**src/rtl/uart_pkg.sv**
```systemverilog
// Shared definitions for the UART receive path: FSM state encoding and
// oversampling constants used by the receive controller.
package uart_pkg;

  typedef enum logic [1:0] {
    IDLE  = 2'd0,
    START = 2'd1,
    DATA  = 2'd2,
    STOP  = 2'd3
  } rx_state_e;

  localparam int MID_START = 7;
  localparam int BIT_TICKS = 16;

endpackage

```
**src/rtl/uart_rx_ctrl_if.sv**
```systemverilog
// Receive-side bundle: serial pin and oversampling tick in, word/status out.
interface uart_rx_ctrl_if #(
  parameter int DBIT = 8
);

  logic            rx;
  logic            s_tick;
  logic [DBIT-1:0] rx_dout;
  logic            rx_done_tick;
  logic            frame_err;
  logic            busy;

  // master = pin/timer side, slave = the receive controller
  modport master (
    output rx,
    output s_tick,
    input  rx_dout,
    input  rx_done_tick,
    input  frame_err,
    input  busy
  );

  modport slave (
    input  rx,
    input  s_tick,
    output rx_dout,
    output rx_done_tick,
    output frame_err,
    output busy
  );

endinterface

```
**src/rtl/sync_2ff.sv**
```systemverilog
// Two-flop synchroniser for asynchronous inputs; flops reset to RESET_VAL
// so an idle-high line reads as idle straight out of reset.
module sync_2ff #(
  parameter int               WIDTH     = 1,
  parameter logic [WIDTH-1:0] RESET_VAL = '1
) (
  input  logic             clk,
  input  logic             reset_n,
  input  logic [WIDTH-1:0] d_i,
  output logic [WIDTH-1:0] q_o
);

  logic [WIDTH-1:0] meta_q;
  logic [WIDTH-1:0] sync_q;

  always_ff @(posedge clk or negedge reset_n) begin
    if (!reset_n) begin
      meta_q <= RESET_VAL;
      sync_q <= RESET_VAL;
    end else begin
      meta_q <= d_i;
      sync_q <= meta_q;
    end
  end

  assign q_o = sync_q;

endmodule

```
**src/rtl/uart_rx_ctrl.sv**
```systemverilog
// UART receive controller: 16x-oversampled start detection, mid-bit data
// sampling (LSB first, no parity) and stop-bit check.
module uart_rx_ctrl
  import uart_pkg::*;
#(
  parameter int DBIT    = 8,
  parameter int SB_TICK = 16
) (
  input  logic          clk,
  input  logic          reset_n,
  uart_rx_ctrl_if.slave bus
);

  localparam int NW = (DBIT > 1) ? $clog2(DBIT) : 1;

  rx_state_e       state_q, state_d;
  logic [4:0]      s_q, s_d;
  logic [NW-1:0]   n_q, n_d;
  logic [DBIT-1:0] b_q, b_d;
  logic [DBIT-1:0] dout_q, dout_d;
  logic            arm_q, arm_d;
  logic            ferr_q, ferr_d;
  logic            done_q, done_d;
  logic            rx_s;

  sync_2ff #(
    .WIDTH     (1),
    .RESET_VAL (1'b1)
  ) u_sync (
    .clk     (clk),
    .reset_n (reset_n),
    .d_i     (bus.rx),
    .q_o     (rx_s)
  );

  always_ff @(posedge clk or negedge reset_n) begin
    if (!reset_n) begin
      state_q <= IDLE;
      s_q     <= '0;
      n_q     <= '0;
      b_q     <= '0;
      dout_q  <= '0;
      arm_q   <= 1'b0;
      ferr_q  <= 1'b0;
      done_q  <= 1'b0;
    end else begin
      state_q <= state_d;
      s_q     <= s_d;
      n_q     <= n_d;
      b_q     <= b_d;
      dout_q  <= dout_d;
      arm_q   <= arm_d;
      ferr_q  <= ferr_d;
      done_q  <= done_d;
    end
  end

  // arm must see the line high first, so a held-low break cannot retrigger
  always_comb begin
    state_d = state_q;
    s_d     = s_q;
    n_d     = n_q;
    b_d     = b_q;
    dout_d  = dout_q;
    arm_d   = arm_q;
    ferr_d  = ferr_q;
    done_d  = 1'b0;

    unique case (state_q)
      IDLE: begin
        if (rx_s) arm_d = 1'b1;
        if (arm_q && !rx_s) begin
          state_d = START;
          s_d     = '0;
          arm_d   = 1'b0;
        end
      end

      START: begin
        if (bus.s_tick) begin
          if (s_q == 5'(MID_START)) begin
            s_d = '0;
            if (!rx_s) begin
              state_d = DATA;
              n_d     = '0;
            end else begin
              state_d = IDLE;
              arm_d   = 1'b0;
            end
          end else begin
            s_d = s_q + 5'd1;
          end
        end
      end

      DATA: begin
        if (bus.s_tick) begin
          if (s_q == 5'(BIT_TICKS - 1)) begin
            s_d = '0;
            b_d = {rx_s, b_q[DBIT-1:1]};
            if (n_q == NW'(DBIT - 1)) state_d = STOP;
            else                      n_d     = n_q + NW'(1);
          end else begin
            s_d = s_q + 5'd1;
          end
        end
      end

      STOP: begin
        if (bus.s_tick) begin
          if (s_q == 5'(SB_TICK - 1)) begin
            s_d     = '0;
            dout_d  = b_q;
            ferr_d  = ~rx_s;
            done_d  = 1'b1;
            arm_d   = 1'b0;
            state_d = IDLE;
          end else begin
            s_d = s_q + 5'd1;
          end
        end
      end

      default: state_d = IDLE;
    endcase
  end

  assign bus.rx_dout      = dout_q;
  assign bus.rx_done_tick = done_q;
  assign bus.frame_err    = ferr_q;
  assign bus.busy         = (state_q != IDLE);

endmodule

```
**src/flat_wrapper.sv**
```systemverilog
// flat-port wrapper written by rule: the top's interface ports become plain ports
module uart_rx_ctrl_flat import uart_pkg::*;
#(
  parameter int DBIT    = 8,
  parameter int SB_TICK = 16
)
  (clk, reset_n, bus_rx, bus_s_tick, bus_rx_dout, bus_rx_done_tick, bus_frame_err, bus_busy);
  uart_rx_ctrl_if #(.DBIT(DBIT)) bus_i ();
  input  logic clk;
  input  logic reset_n;
  input wire logic [$bits(bus_i.rx)-1:0] bus_rx;
  input wire logic [$bits(bus_i.s_tick)-1:0] bus_s_tick;
  output wire logic [$bits(bus_i.rx_dout)-1:0] bus_rx_dout;
  output wire logic [$bits(bus_i.rx_done_tick)-1:0] bus_rx_done_tick;
  output wire logic [$bits(bus_i.frame_err)-1:0] bus_frame_err;
  output wire logic [$bits(bus_i.busy)-1:0] bus_busy;
  assign bus_i.rx = bus_rx;
  assign bus_i.s_tick = bus_s_tick;
  assign bus_rx_dout = bus_i.rx_dout;
  assign bus_rx_done_tick = bus_i.rx_done_tick;
  assign bus_frame_err = bus_i.frame_err;
  assign bus_busy = bus_i.busy;
  uart_rx_ctrl #(.DBIT(DBIT), .SB_TICK(SB_TICK)) u_core (.clk(clk), .reset_n(reset_n), .bus(bus_i));
endmodule
```
**config.mk**
```make
export PLATFORM = asap7
export DESIGN_NAME = uart_rx_ctrl_flat
export DESIGN_NICKNAME = d
export VERILOG_FILES = /design/src/rtl/uart_pkg.sv /design/src/rtl/uart_rx_ctrl_if.sv /design/src/rtl/sync_2ff.sv /design/src/rtl/uart_rx_ctrl.sv /design/src/flat_wrapper.sv
export SDC_FILE = /design/constraint.sdc
export NUM_CORES = 1
export LEC_CHECK = 0
export ABC_AREA = 1
export BUFFER_PORTS_ARGS = -buffer_cell BUFx4_ASAP7_75t_R
export CORE_ASPECT_RATIO = 0.9
export CORE_UTILIZATION = 35
export CORNER = BC
export DETAILED_ROUTE_END_ITERATION = 10
export GPL_ROUTABILITY_DRIVEN = 0
export SETUP_SLACK_MARGIN = 20.0
export SLEW_MARGIN = 40
export SYNTH_ARGS = -nofsm -noshare
export SYNTH_HDL_FRONTEND = slang
export SYNTH_SLANG_ARGS = --single-unit
```
**constraint.sdc**
```tcl
# times in ps, capacitances in fF
create_clock -name clk -period 470 [get_ports clk]
set_input_delay 141 -clock clk [delete_from_list [all_inputs] [get_ports clk]]
set_output_delay 141 -clock clk [all_outputs]
set_load 0.5 [all_outputs]
```
; Yosys cells after proc, flatten, opt, wreduce, memory -nomap -nowiden
; Index checks and enable logic that the tools add are counted.
[word_totals]
regBits = 31
elab_cells = 79
[op_classes]
n_addsub = 2
eq_ne = 19
mux = 34
bitwise_logic = 1
reduce_logical = 13
[ops]
columns = cell, n
row1 = 5-bit two-way mux, 5
row2 = 2-bit two-way mux, 9
row3 = 3-bit two-way mux, 6
row4 = 5-bit case mux with 3 select lines, 1
row5 = 7-bit AND reduction, 2
row6 = 2-bit by 1-bit != test with 1-bit output (second input constant), 6
row7 = 2-bit != test (second input constant), 6
row8 = 1-bit two-way mux, 10
row9 = 3-bit AND reduction, 3
row10 = 2-bit case mux with 4 select lines, 1
row11 = 8-bit AND reduction, 1
row12 = 3-bit case mux with 2 select lines, 1
row13 = 5-bit by 1-bit adder with 5-bit output (second input constant), 1
row14 = 5-bit by 3-bit equality test with 1-bit output (second input constant), 1
row15 = 5-bit by 4-bit equality test with 1-bit output (second input constant), 1
row16 = 2-bit equality test (second input constant), 2
row17 = 2-bit nonzero test, 2
row18 = 3-bit by 1-bit adder with 3-bit output (second input constant), 1
row19 = 3-bit equality test (second input constant), 1
row20 = 3-bit by 2-bit != test with 1-bit output (second input constant), 1
row21 = 1-bit case mux with 3 select lines, 1
row22 = 3-bit nonzero test, 1
row23 = 2-bit by 1-bit equality test with 1-bit output (second input constant), 1
row24 = 2-bit logical NOT, 1
row25 = other kinds (4), 4

; Logic depth before layout (Yosys ltp)
; Gate-level depths: netlist of the first run.
[logic_depth]
ltp_word = 5
mapped_depth = 10
depth_no_buf = 9

; Cells and area by module
; Synthesis of the first run repeated with hierarchy kept, for this count alone.
[hier_totals]
hier_cells = 187
hier_area_um2 = 27.221
[by_module_without_submodules]
columns = mod, instances, cells_each, area_per_inst_um2, seq_area_each_um2
row1 = uart_rx_ctrl, 1, 182, 26.273, 10.993
row2 = sync_2ff, 1, 5, 0.948, 0.758

; Worst setup path after synthesis of the first run
; No wires, ideal clock.
[synth_timing]
kind = input to register
from = input bus_s_tick
to = register u_core.dout_q[2] (netlist: u_core.bus.rx_dout[2])
arrival_ps = 231.9
setup_slack_ps = 223.1
cell_stages = 5
cell_sequence = INVx1 BUFx6f BUFx2 OR4x2 NAND2x1
[synth_via]
elab_chain_cells = 1
[synth_rtl]
columns = item, line
row1 = from (decl), flat_wrapper.sv:12  ; input wire logic [$bits(bus_i.s_tick)-1:0] bus_s_tick;
row2 = 3-bit AND reduction (no source line), -
row3 = to (signal assigned), uart_rx_ctrl.sv:51  ; dout_q <= dout_d;
row4 = to (decl), uart_rx_ctrl.sv:20  ; logic [DBIT-1:0] dout_q, dout_d;
; No other way between the ends.
; A chain may end at the register's enable or synchronous reset.

; Worst setup path in the final report of the first run
[layout_timing]
from = register u_core.state_q[0]
to = output bus_busy
[layout_via]
elab_chain_cells = 1
[layout_rtl]
columns = item, line
row1 = from (decl), uart_rx_ctrl.sv:16  ; rx_state_e state_q, state_d;
row2 = from (signal assigned), uart_rx_ctrl.sv:47  ; state_q <= state_d;
row3 = 2-bit nonzero test, uart_rx_ctrl.sv:131  ; assign bus.busy = (state_q != IDLE);
row4 = to (decl), flat_wrapper.sv:16  ; output wire logic [$bits(bus_i.busy)-1:0] bus_busy;
; No other way between the ends.

==> results of run 1 <==
[how the worst max path moves through the flow]
stage	end	slack [ps]
floorplan	u_core.bus.rx_dout[2]	223
global placement	u_core.bus.rx_dout[4]	152
detailed placement	u_core.bus.rx_dout[3]	149
CTS	bus_busy	165
global route	bus_busy	159
finish	bus_busy	167
[cell usage in the layout (no fill, tap or decap), drive strengths merged]
| cell type | instances |
|---|---|
| AO32 | 1 |
| NOR2 | 18 |
| OR5 | 1 |
| DFFASRHQN | 31 |
| BUF | 22 |
| OA21 | 4 |
| OR4 | 18 |
| NOR3 | 4 |
| AOI21 | 7 |
| TIEHI | 31 |
| NAND3 | 2 |
| NAND2 | 46 |
| AND2 | 3 |
| AO21 | 11 |
| INV | 37 |
| OAI21 | 12 |
[synth_stat cells]
cell type	number
NAND2x1	43
OR5x1	1
BUFx6f	2
BUFx3	1
NOR2x1	15
INVx6	1
NAND2x2	3
NAND3x2	1
TIEHIx1	1
AOI21x1	7
AND2x2	3
OR4x1	5
OR4x2	13
AO21x1	11
INVx3	1
DFFASRHQNx1	31
NOR3x1	4
INVx5	1
INVx2	3
OAI21x1	12
AO32x1	1
OA21x2	4
BUFx8	1
NOR2x2	3
NAND3x1	1
BUFx2	2
INVx1	31
[through the flow]
step / hold WS, ps / cells / setup slack (ps) / cell area (sq um) / util, %
CTS: 31.4 / 308 / 165 / 32.0 / 42.5
global placement: 30.9 / 300 / 152 / 31.3 / 41.6
global route: 31.7 / 308 / 159 / 32.0 / 42.5
detailed placement: 31.7 / 300 / 149 / 31.3 / 41.6
finish: 30.1 / 308 / 167 / 32.0 / 42.5
floorplan: 30.8 / 232 / 223 / 28.8 / -
[sequential cells by signal, indices dropped and copies added (netlist names)]
| name | count |
|---|---|
| u_core.u_sync.meta_q | 1 |
| u_core.arm_q | 1 |
| u_core.u_sync.q_o | 1 |
| u_core.bus.rx_dout | 8 |
| u_core.n_q | 3 |
| u_core.b_q | 8 |
| u_core.bus.frame_err | 1 |
| u_core.state_q | 2 |
| u_core.bus.rx_done_tick | 1 |
| u_core.s_q | 5 |
[layout make-up]
class                   count  share of cell area, %
multi-input cells         127                   41.1
flip-flops and latches     31                   36.7
inverters                  37                   5.69
well taps                  60                   5.47
repair buffers             14                   4.46
tie cells                  31                   4.24
clock buffers               8                   2.32
[critical path, stage by stage, from the launching register on]
cell	delay, ps
DFFASRHQNx1	69
AND2x2	32
INVx1	7
BUFx4	17
[power groups by stage]
stage	combinational (W)	clock (W)	sequential, W
after global routing	0.000140	0.0000719	0.000151
after floorplan	0.000124	0	0.000147
after detailed placement	0.000133	0	0.000152
after CTS	0.000133	0.0000696	0.000149
after global placement	0.000133	0	0.000152
final	0.000133	0.0000681	0.000149
[kinds of logic after synthesis]
| family | after synthesis | share of synthesized area [%] |
|---|---|---|
| simple gates | 92 | 34.4 |
| buf+inv | 43 | 9.18 |
| compound gates | 35 | 13.5 |
| flops | 31 | 42.8 |
| other cells | 1 | 0.159 |
[metal layers]
metal	global-route usage (%)	vias to the layer above
M5	1.69	0
M7	0	-
M1	-	701
M3	8.85	68
M2	13.1	994
M6	0	0
M4	1.95	14
==> run metrics, run 1 <==
Buffers on Ports=14; share of cells above drive strength 1=22.2%; R2R Path Start=u_core.state_q[1]; synthesized area per cell=0.136 sq um; DRC=0; top sig layer=M5; slew margin rel.=65.0%; final hold vios=0; post-cts sizing count=0; CTS max path bufs=2; Critical Path Fanout Max=7; Reg-to-Reg End=u_core.state_q[0]; post-DP HPWL=330 um; CTS Buf Count=5; routed via count=1777; Psw=0.000143 W; Pwr Density=10900 mW/mm^2; first-pass GRT wire length=785 um; CP Capture Type=primary output; outcome=finished clean; Iteration-0 DRC Markers=27; CTS clk-pin slew, worst paths=21 ps; sequential share of power=42.6%; TritonCTS clock tree=done; WP data arrival=162 ps; Antenna diodes=0; worst skew pair latency=37 ps; Final setup violation count=0; register area share after synthesis=42.8%; max frequency=3.30 GHz; crit path launch type=flip-flop; M3 wire length=207 um; Worst R2R Path Depth=8; Yosys top cell by area=DFFASRHQNx1; M4 WL=29 um; nets=251; WL M2=196 um; leak pwr=15.9 nW; reg2reg setup slack=233 ps; Fillers=418; Final period util=64.6%; final worst path period need=303 ps; clk sinks=31; Detail Route Antenna Nets=0; Total GRT Usage=5.16%; Min-Delay Endpoint=u_core.u_sync.q_o; clock power share=19.5%; Synth cell types=27; Routed WL=446 um; chip height=10.4 um; Starting Density=36.5%; largest net degree at the start of global routing=32; worst min path class=reg2reg; #FFs+latches synth=31; Slew Limit Fails=0; die width=11.3 um; largest cells by area after synthesis=DFFASRHQNx1, NAND2x1, OR4x2; sw frac=40.9%; total negative slack=0 ps; Area Growth Syn to Fin=16.5%; Critical Path RT=329 ps; IO Pins=15; hold depth=1; critical path class=reg2out; Setup Skew=3.34 ps; Critical path origin=u_core.state_q[0]; FF+latch area=11.8 sq um; # hold bufs at CTS=0; Mapped Area=27.5 sq um; drt first pass iters=3; unrepaired setup endpoints after global routing=false; Pint=0.000207 W; die area=118 sq um; Clock Tree Root=BUFx2; Max rail drop VDD=2.36 mV; Syn Inst Count=202; post-DR vias/cell=5.77; grt ovf=0; worst hold start=u_core.u_sync.meta_q; Cell Rows=30; Max-Cap Viols=0; Setup Fix Bufs, Post-CTS=0; Least-Margin Pin Slew=112 ps; routed len/inst=1.45 um; area occupied by multi-input gates=13.2 sq um; Synthesis Warnings=1; share of the synthesized area in the top cell type=42.8%; htree depth=2; combinational power share=38.0%; overall power=0.000349 W; Placeable Area=75.2 sq um; vias in the first global route=1642
Power figures use the tool's default switching activity.
==> run 2: changes to the inputs <==
Clock period 470 ps to 300 ps, I/O delays scaled along.
==> run metrics, run 2 (synthesis gave the netlist of run 1 again) <==
unrepaired setup endpoints after global routing=false; share of cells above drive strength 1=22.8% (+0.62 points); Pint=0.000302 W (+46%); leak pwr=15.9 nW (about the same); Pwr Density=16500 mW/mm^2 (+51%); first-pass GRT wire length=770 um (-1.9%); reg2reg setup slack=69 ps (-164 ps); most common cell after layout, fill and taps aside=NAND2x1; htree depth=2 (unchanged); Least-Margin Pin Slew=65.7 ps (-46.5 ps); area occupied by multi-input gates=13.2 sq um (unchanged); Psw=0.000228 W (+60%); clock power share=16.5% (-3.0 points); Largest stage delay, worst path=69 ps (about the same); final hold vios=0 (unchanged); Critical Path Fanout Max=7 (unchanged); CP Capture Type=primary output; most frequent cells in the layout=NAND2x1, INVx1, DFFASRHQNx1, TIEHIx1, NOR2x1; crit-path cells=AND2x2 -> INVx1 -> BUFx4; Max rail drop VDD=3.37 mV (+43%); Placeable Area=75.2 sq um (unchanged); DRC=0 (unchanged); routed len/inst=1.45 um (+0.47%); Setup Skew=3.38 ps (+0.0364 ps); combinational power share=39.5% (+1.5 points); drt first pass iters=3 (unchanged); sw frac=43.0% (+2.2 points); # hold bufs at CTS=0 (unchanged); critical path's slowest cell=DFFASRHQNx1; grt ovf=0 (unchanged); Antenna diodes=0 (unchanged); CP bufs+invs=2 (unchanged); Slew Limit Fails=0 (unchanged); CTS clk-pin slew, worst paths=23 ps (+2 ps); nets=253 (+0.80%); Max-Cap Viols=0 (unchanged); worst skew pair latency=38 ps (about the same); Final period util=84.6%; slew margin rel.=79.5% (+15 points); TritonCTS clock tree=done; clk sinks=31 (unchanged); post-cts sizing count=0 (unchanged); Clock Tree Root=BUFx2; die area=118 sq um (unchanged); chip height=10.4 um (unchanged); CTS max path bufs=2 (unchanged); CTS Buf Count=5 (unchanged); Setup Fix Bufs, Post-CTS=0 (unchanged); Buffers on Ports=14 (unchanged); post-DR vias/cell=5.61 (-2.8%); crit path launch type=flip-flop; largest net degree at the start of global routing=32 (unchanged); WP data arrival=164 ps (about the same); IO Pins=15 (unchanged); Starting Density=36.5% (unchanged); Final setup violation count=0 (unchanged); Cell Rows=30 (unchanged); vias in the first global route=1661 (+1.2%); Critical Path RT=210 ps (-119 ps); worst min path class=reg2reg; post-DP HPWL=330 um (-0.12%); Area Growth Syn to Fin=16.6% (about the same); outcome=finished clean; Iteration-0 DRC Markers=38 (+41%); die width=11.3 um (unchanged); final worst path period need=254 ps; routed via count=1739 (-2.1%); FF+latch area=11.8 sq um (unchanged); max frequency=3.94 GHz; Routed WL=451 um (+1.1%); Total GRT Usage=5.08% (-0.078 points); Fillers=428 (+2.4%); Detail Route Antenna Nets=0 (unchanged); critical path class=reg2out; total negative slack=0 ps (unchanged); sequential share of power=44.0% (+1.4 points); post-layout util=42.6% (about the same); CP delay by family, top=flip-flops
## run 2: cell types whose count changed in the layout (fill, tap and decap cells not counted)
cell / delta
BUFx2: -1
BUFx3: +2
INVx3: +2
BUFx12: -1
## run 2: power by group through the flow
stage                     combinational [W]  sequential, W   clock, W
after floorplan                    0.000195       0.000230          0
after global placement             0.000209       0.000237          0
after detailed placement           0.000209       0.000238          0
after CTS                          0.000210       0.000233  0.0000903
after global routing               0.000220       0.000236  0.0000935
final                              0.000209       0.000233  0.0000873
## run 2: cell type report
type	instances	area share, %
Sequential cell	31	36.7
Clock inverter	2	0.455
Tap cell	60	5.46
Multi-Input combinational cell	127	41.1
Clock buffer	6	1.37
Timing Repair Buffer	16	5.01
Inverter	37	5.69
Tie cell	31	4.23
## run 2: layer usage
metal / routed length [um] / GRT usage, % / vias up
M3: 210 / 8.85 / 56
M6: 0 / 0 / 0
M2: 199 / 12.7 / 964
M1: - / - / 705
M5: 12 / 1.48 / 0
M4: 28 / 2.16 / 14
M7: 0 / 0 / -
## run 2: path summary, 6_finish.rpt
kind	startpoint	endpoint	cells after the start
min in group asynchronous	reset_n	u_core.bus.rx_dout[5]	1
max reg2reg	u_core.s_q[1]	u_core.bus.rx_dout[3]	8
max	u_core.state_q[0]	bus_busy	3
min	u_core.u_sync.meta_q	u_core.u_sync.q_o	1
min reg2reg	u_core.u_sync.meta_q	u_core.u_sync.q_o	1
max in group asynchronous	reset_n	u_core.u_sync.meta_q	1
## run 2: through the flow
stage                     total power [W]  area, sq um  setup WS [ps]  instances  hold slack [ps]
after floorplan                  0.000425         28.8            104        232             30.8
after global placement           0.000446         31.4           76.9        302             30.9
after detailed placement         0.000447         31.4           76.1        302             31.3
after CTS                        0.000533         32.0           44.8        310             29.1
after global routing             0.000550         32.0           40.0        310             30.0
final                            0.000529         32.0           46.2        310             29.2
==> run 3: changes to the inputs <==
Settings changed: ABC_AREA 1 to 0.
Clock period 300 ps to 205 ps, I/O delays scaled along.
==> run metrics, run 3 <==
outcome=finished clean; final hold vios=0 (unchanged); clk sinks=31 (unchanged); Critical path origin=u_core.state_q[0]; drt first pass iters=2 (-1); Syn Inst Count=151 (-25%); critical path's slowest cell=DFFASRHQNx1; Critical Path RT=144 ps (-67 ps); Area Growth Syn to Fin=25.1%; Final period util=91.0%; die width=10.5 um (-7.0%); Total GRT Usage=4.95% (-0.13 points); critical path class=reg2out; unrepaired setup endpoints after global routing=true; R2R Path Start=u_core.s_q[0]; max frequency=5.36 GHz; first-pass GRT wire length=624 um (-19%); reg2reg setup slack=20 ps (-49 ps); Antenna diodes=0 (unchanged); Starting Density=35.9% (-0.66 points); Pint=0.000428 W (+42%); htree depth=2 (unchanged); post-synthesis compound-gate area fraction=18.1% (+4.6 points); WP data arrival=125 ps (-39 ps); CTS Buf Count=5 (unchanged); Max-Cap Viols=0 (unchanged); Synth Flop Type=DFFASRHQNx1; routed len/inst=1.46 um (+0.42%); Final setup violation count=0 (unchanged); Setup Skew=3.08 ps (-0.301 ps); synthesized area per cell=0.152 sq um (+12%); post-DP HPWL=262 um (-20%); Yosys top cell by area=DFFASRHQNx1; Cell Rows=28 (-6.7%); Synthesis Warnings=1 (unchanged); share of the synthesized area in the top cell type=51.1% (+8.4 points); routed via count=1521 (-13%); FFs w/ async S/R, synth=100% (unchanged); DRC=0 (unchanged); Iteration-0 DRC Markers=49 (+29%); Detail Route Antenna Nets=0 (unchanged); sw frac=37.2% (-5.8 points); nets=216 (-15%); total negative slack=0 ps (unchanged); post-DR vias/cell=5.65 (+0.80%); worst min path class=in2reg; Least-Margin Pin Slew=60.3 ps (-5.38 ps); Worst R2R Path Depth=6 (-2); hold_ws=25.4 ps (-3.78 ps); Mapped Area=23.0 sq um (-16%); clock power share=23.0% (+6.5 points); Pwr Density=23700 mW/mm^2 (+43%); #FFs+latches synth=31 (unchanged); Adder-Cell Fraction of Synth Area=0% (unchanged); main combinational cell family by area after synthesis=simple AND/OR/NAND/NOR gates; Slew Limit Fails=0 (unchanged); TritonCTS clock tree=done; most frequent cells in the layout=DFFASRHQNx1, TIEHIx1, INVx1; vias in the first global route=1352 (-19%); post-synthesis xor/xnor area fraction=0.698% (+0.70 points); Max rail drop VDD=4.45 mV (+32%); hold depth=1 (unchanged); Worst setup endpoint=bus_busy; Buffers on Ports=14 (unchanged); Critical Path Fanout Max=2 (-5); register area share after synthesis=51.1% (+8.4 points); final worst path period need=186 ps; # hold bufs at CTS=0 (unchanged); overall power=0.000682 W (+29%); die area=102 sq um (-13%); chip height=9.69 um (-6.9%); CTS max path bufs=2 (unchanged); Clock Tree Root=BUFx2; grt ovf=0 (unchanged); largest cells by area after synthesis=DFFASRHQNx1, OA21x2, NAND2x1; count leader, synth=DFFASRHQNx1; combinational power share=41.5% (+2.0 points); Routed WL=393 um (-13%); IO Pins=15 (unchanged); crit-path cells=BUFx3 -> NAND2x2 -> BUFx6f; Psw=0.000254 W (+11%); Synth top cells by count=DFFASRHQNx1, INVx1, NAND2x1, OA21x2, AO21x1; Reg-to-Reg End=u_core.bus.rx_dout[6]; leak pwr=15.5 nW (-2.0%); Synth cell types=32 (+19%); largest net degree at the start of global routing=32 (unchanged); CP Capture Type=primary output; sequential share of power=35.5% (-8.5 points); crit path launch type=flip-flop; Placeable Area=64.1 sq um (-15%); CTS clk-pin slew, worst paths=23 ps (about the same); Largest stage delay, worst path=45 ps (-24 ps); share of cells above drive strength 1=31.9% (+9.1 points); simple-gate share of the synthesized area=22.0% (-12 points); slew margin rel.=81.2% (+1.7 points); worst skew pair latency=37 ps (about the same)
-- run 3: worst min path at each step --
stage                                       to                  from  slack, ps
after floorplan              u_core.u_sync.q_o  u_core.u_sync.meta_q         31
after global placement       u_core.u_sync.q_o  u_core.u_sync.meta_q         31
after detailed placement     u_core.u_sync.q_o  u_core.u_sync.meta_q         32
after CTS                 u_core.u_sync.meta_q                bus_rx         24
after global routing      u_core.u_sync.meta_q                bus_rx         22
final                     u_core.u_sync.meta_q                bus_rx         25
-- run 3: cell type report --
| type | count | area (sq um) |
|---|---|---|
| Timing Repair inverter | 1 | 0.0729 |
| Fill cell | 315 | 35.3 |
| Multi-Input combinational cell | 90 | 9.37 |
| Timing Repair Buffer | 28 | 2.70 |
| Tap cell | 56 | 1.63 |
| Sequential cell | 31 | 11.8 |
| Tie cell | 31 | 1.36 |
| Inverter | 24 | 1.11 |
| Clock inverter | 1 | 0.0875 |
| Clock buffer | 7 | 0.671 |
-- run 3: cell families after synthesis --
kind of cell,count (synthesis)
and+or+nand+nor,50
xor gates and xnor gates,1
buffers and inverters,29
DFF,31
AOI/OAI and AO/OA,39
other,1
-- run 3: critical path, delay by kind of cell (launching register included) --
family,cells,cell delay (ps)
AND/OR/NAND/NOR,1,10
flip-flops,1,45
buffers and inverters,2,32
-- run 3: power by group through the flow --
stage          Clock (W)  Combinational [W]  Sequential (W)
6_report        0.000157           0.000283        0.000242
4_1_cts         0.000161           0.000267        0.000242
3_3_place_gp           0           0.000240        0.000254
2_1_floorplan          0           0.000210        0.000246
5_1_grt         0.000168           0.000292        0.000245
3_5_place_dp           0           0.000242        0.000252
-- run 3: through the flow --
step,setup WS (ps),instances,utilization (%),instance area [sq um]
2_1_floorplan,25.9,181,-,24.3
3_3_place_gp,9.88,252,42.4,27.2
3_5_place_dp,6.01,252,42.4,27.2
4_1_cts,18.4,266,44.4,28.5
5_1_grt,13.9,269,44.9,28.8
6_report,18.5,269,44.9,28.8
-- run 3: repair_timing --
item                                    4_1_cts  5_1_grt
gates cloned                                  1        0
endpoints found under the setup margin       20       18
endpoints found under the hold margin         0        0
setup buffers                                 5        3
pin swaps                                     2        8
resized for setup                             2        1
-- run 3: metal layers --
| metal | wire length [um] | vias up | GRT usage, % | part of all wire [%] |
|---|---|---|---|---|
| M1 | - | 594 | - | - |
| M2 | 168 | 862 | 11.3 | 43 |
| M3 | 186 | 51 | 8.86 | 47 |
| M4 | 23 | 14 | 1.78 | 5.9 |
| M5 | 15 | 0 | 2.45 | 3.8 |
| M6 | 0 | 0 | 0 | 0 |
| M7 | 0 | - | 0 | 0 |
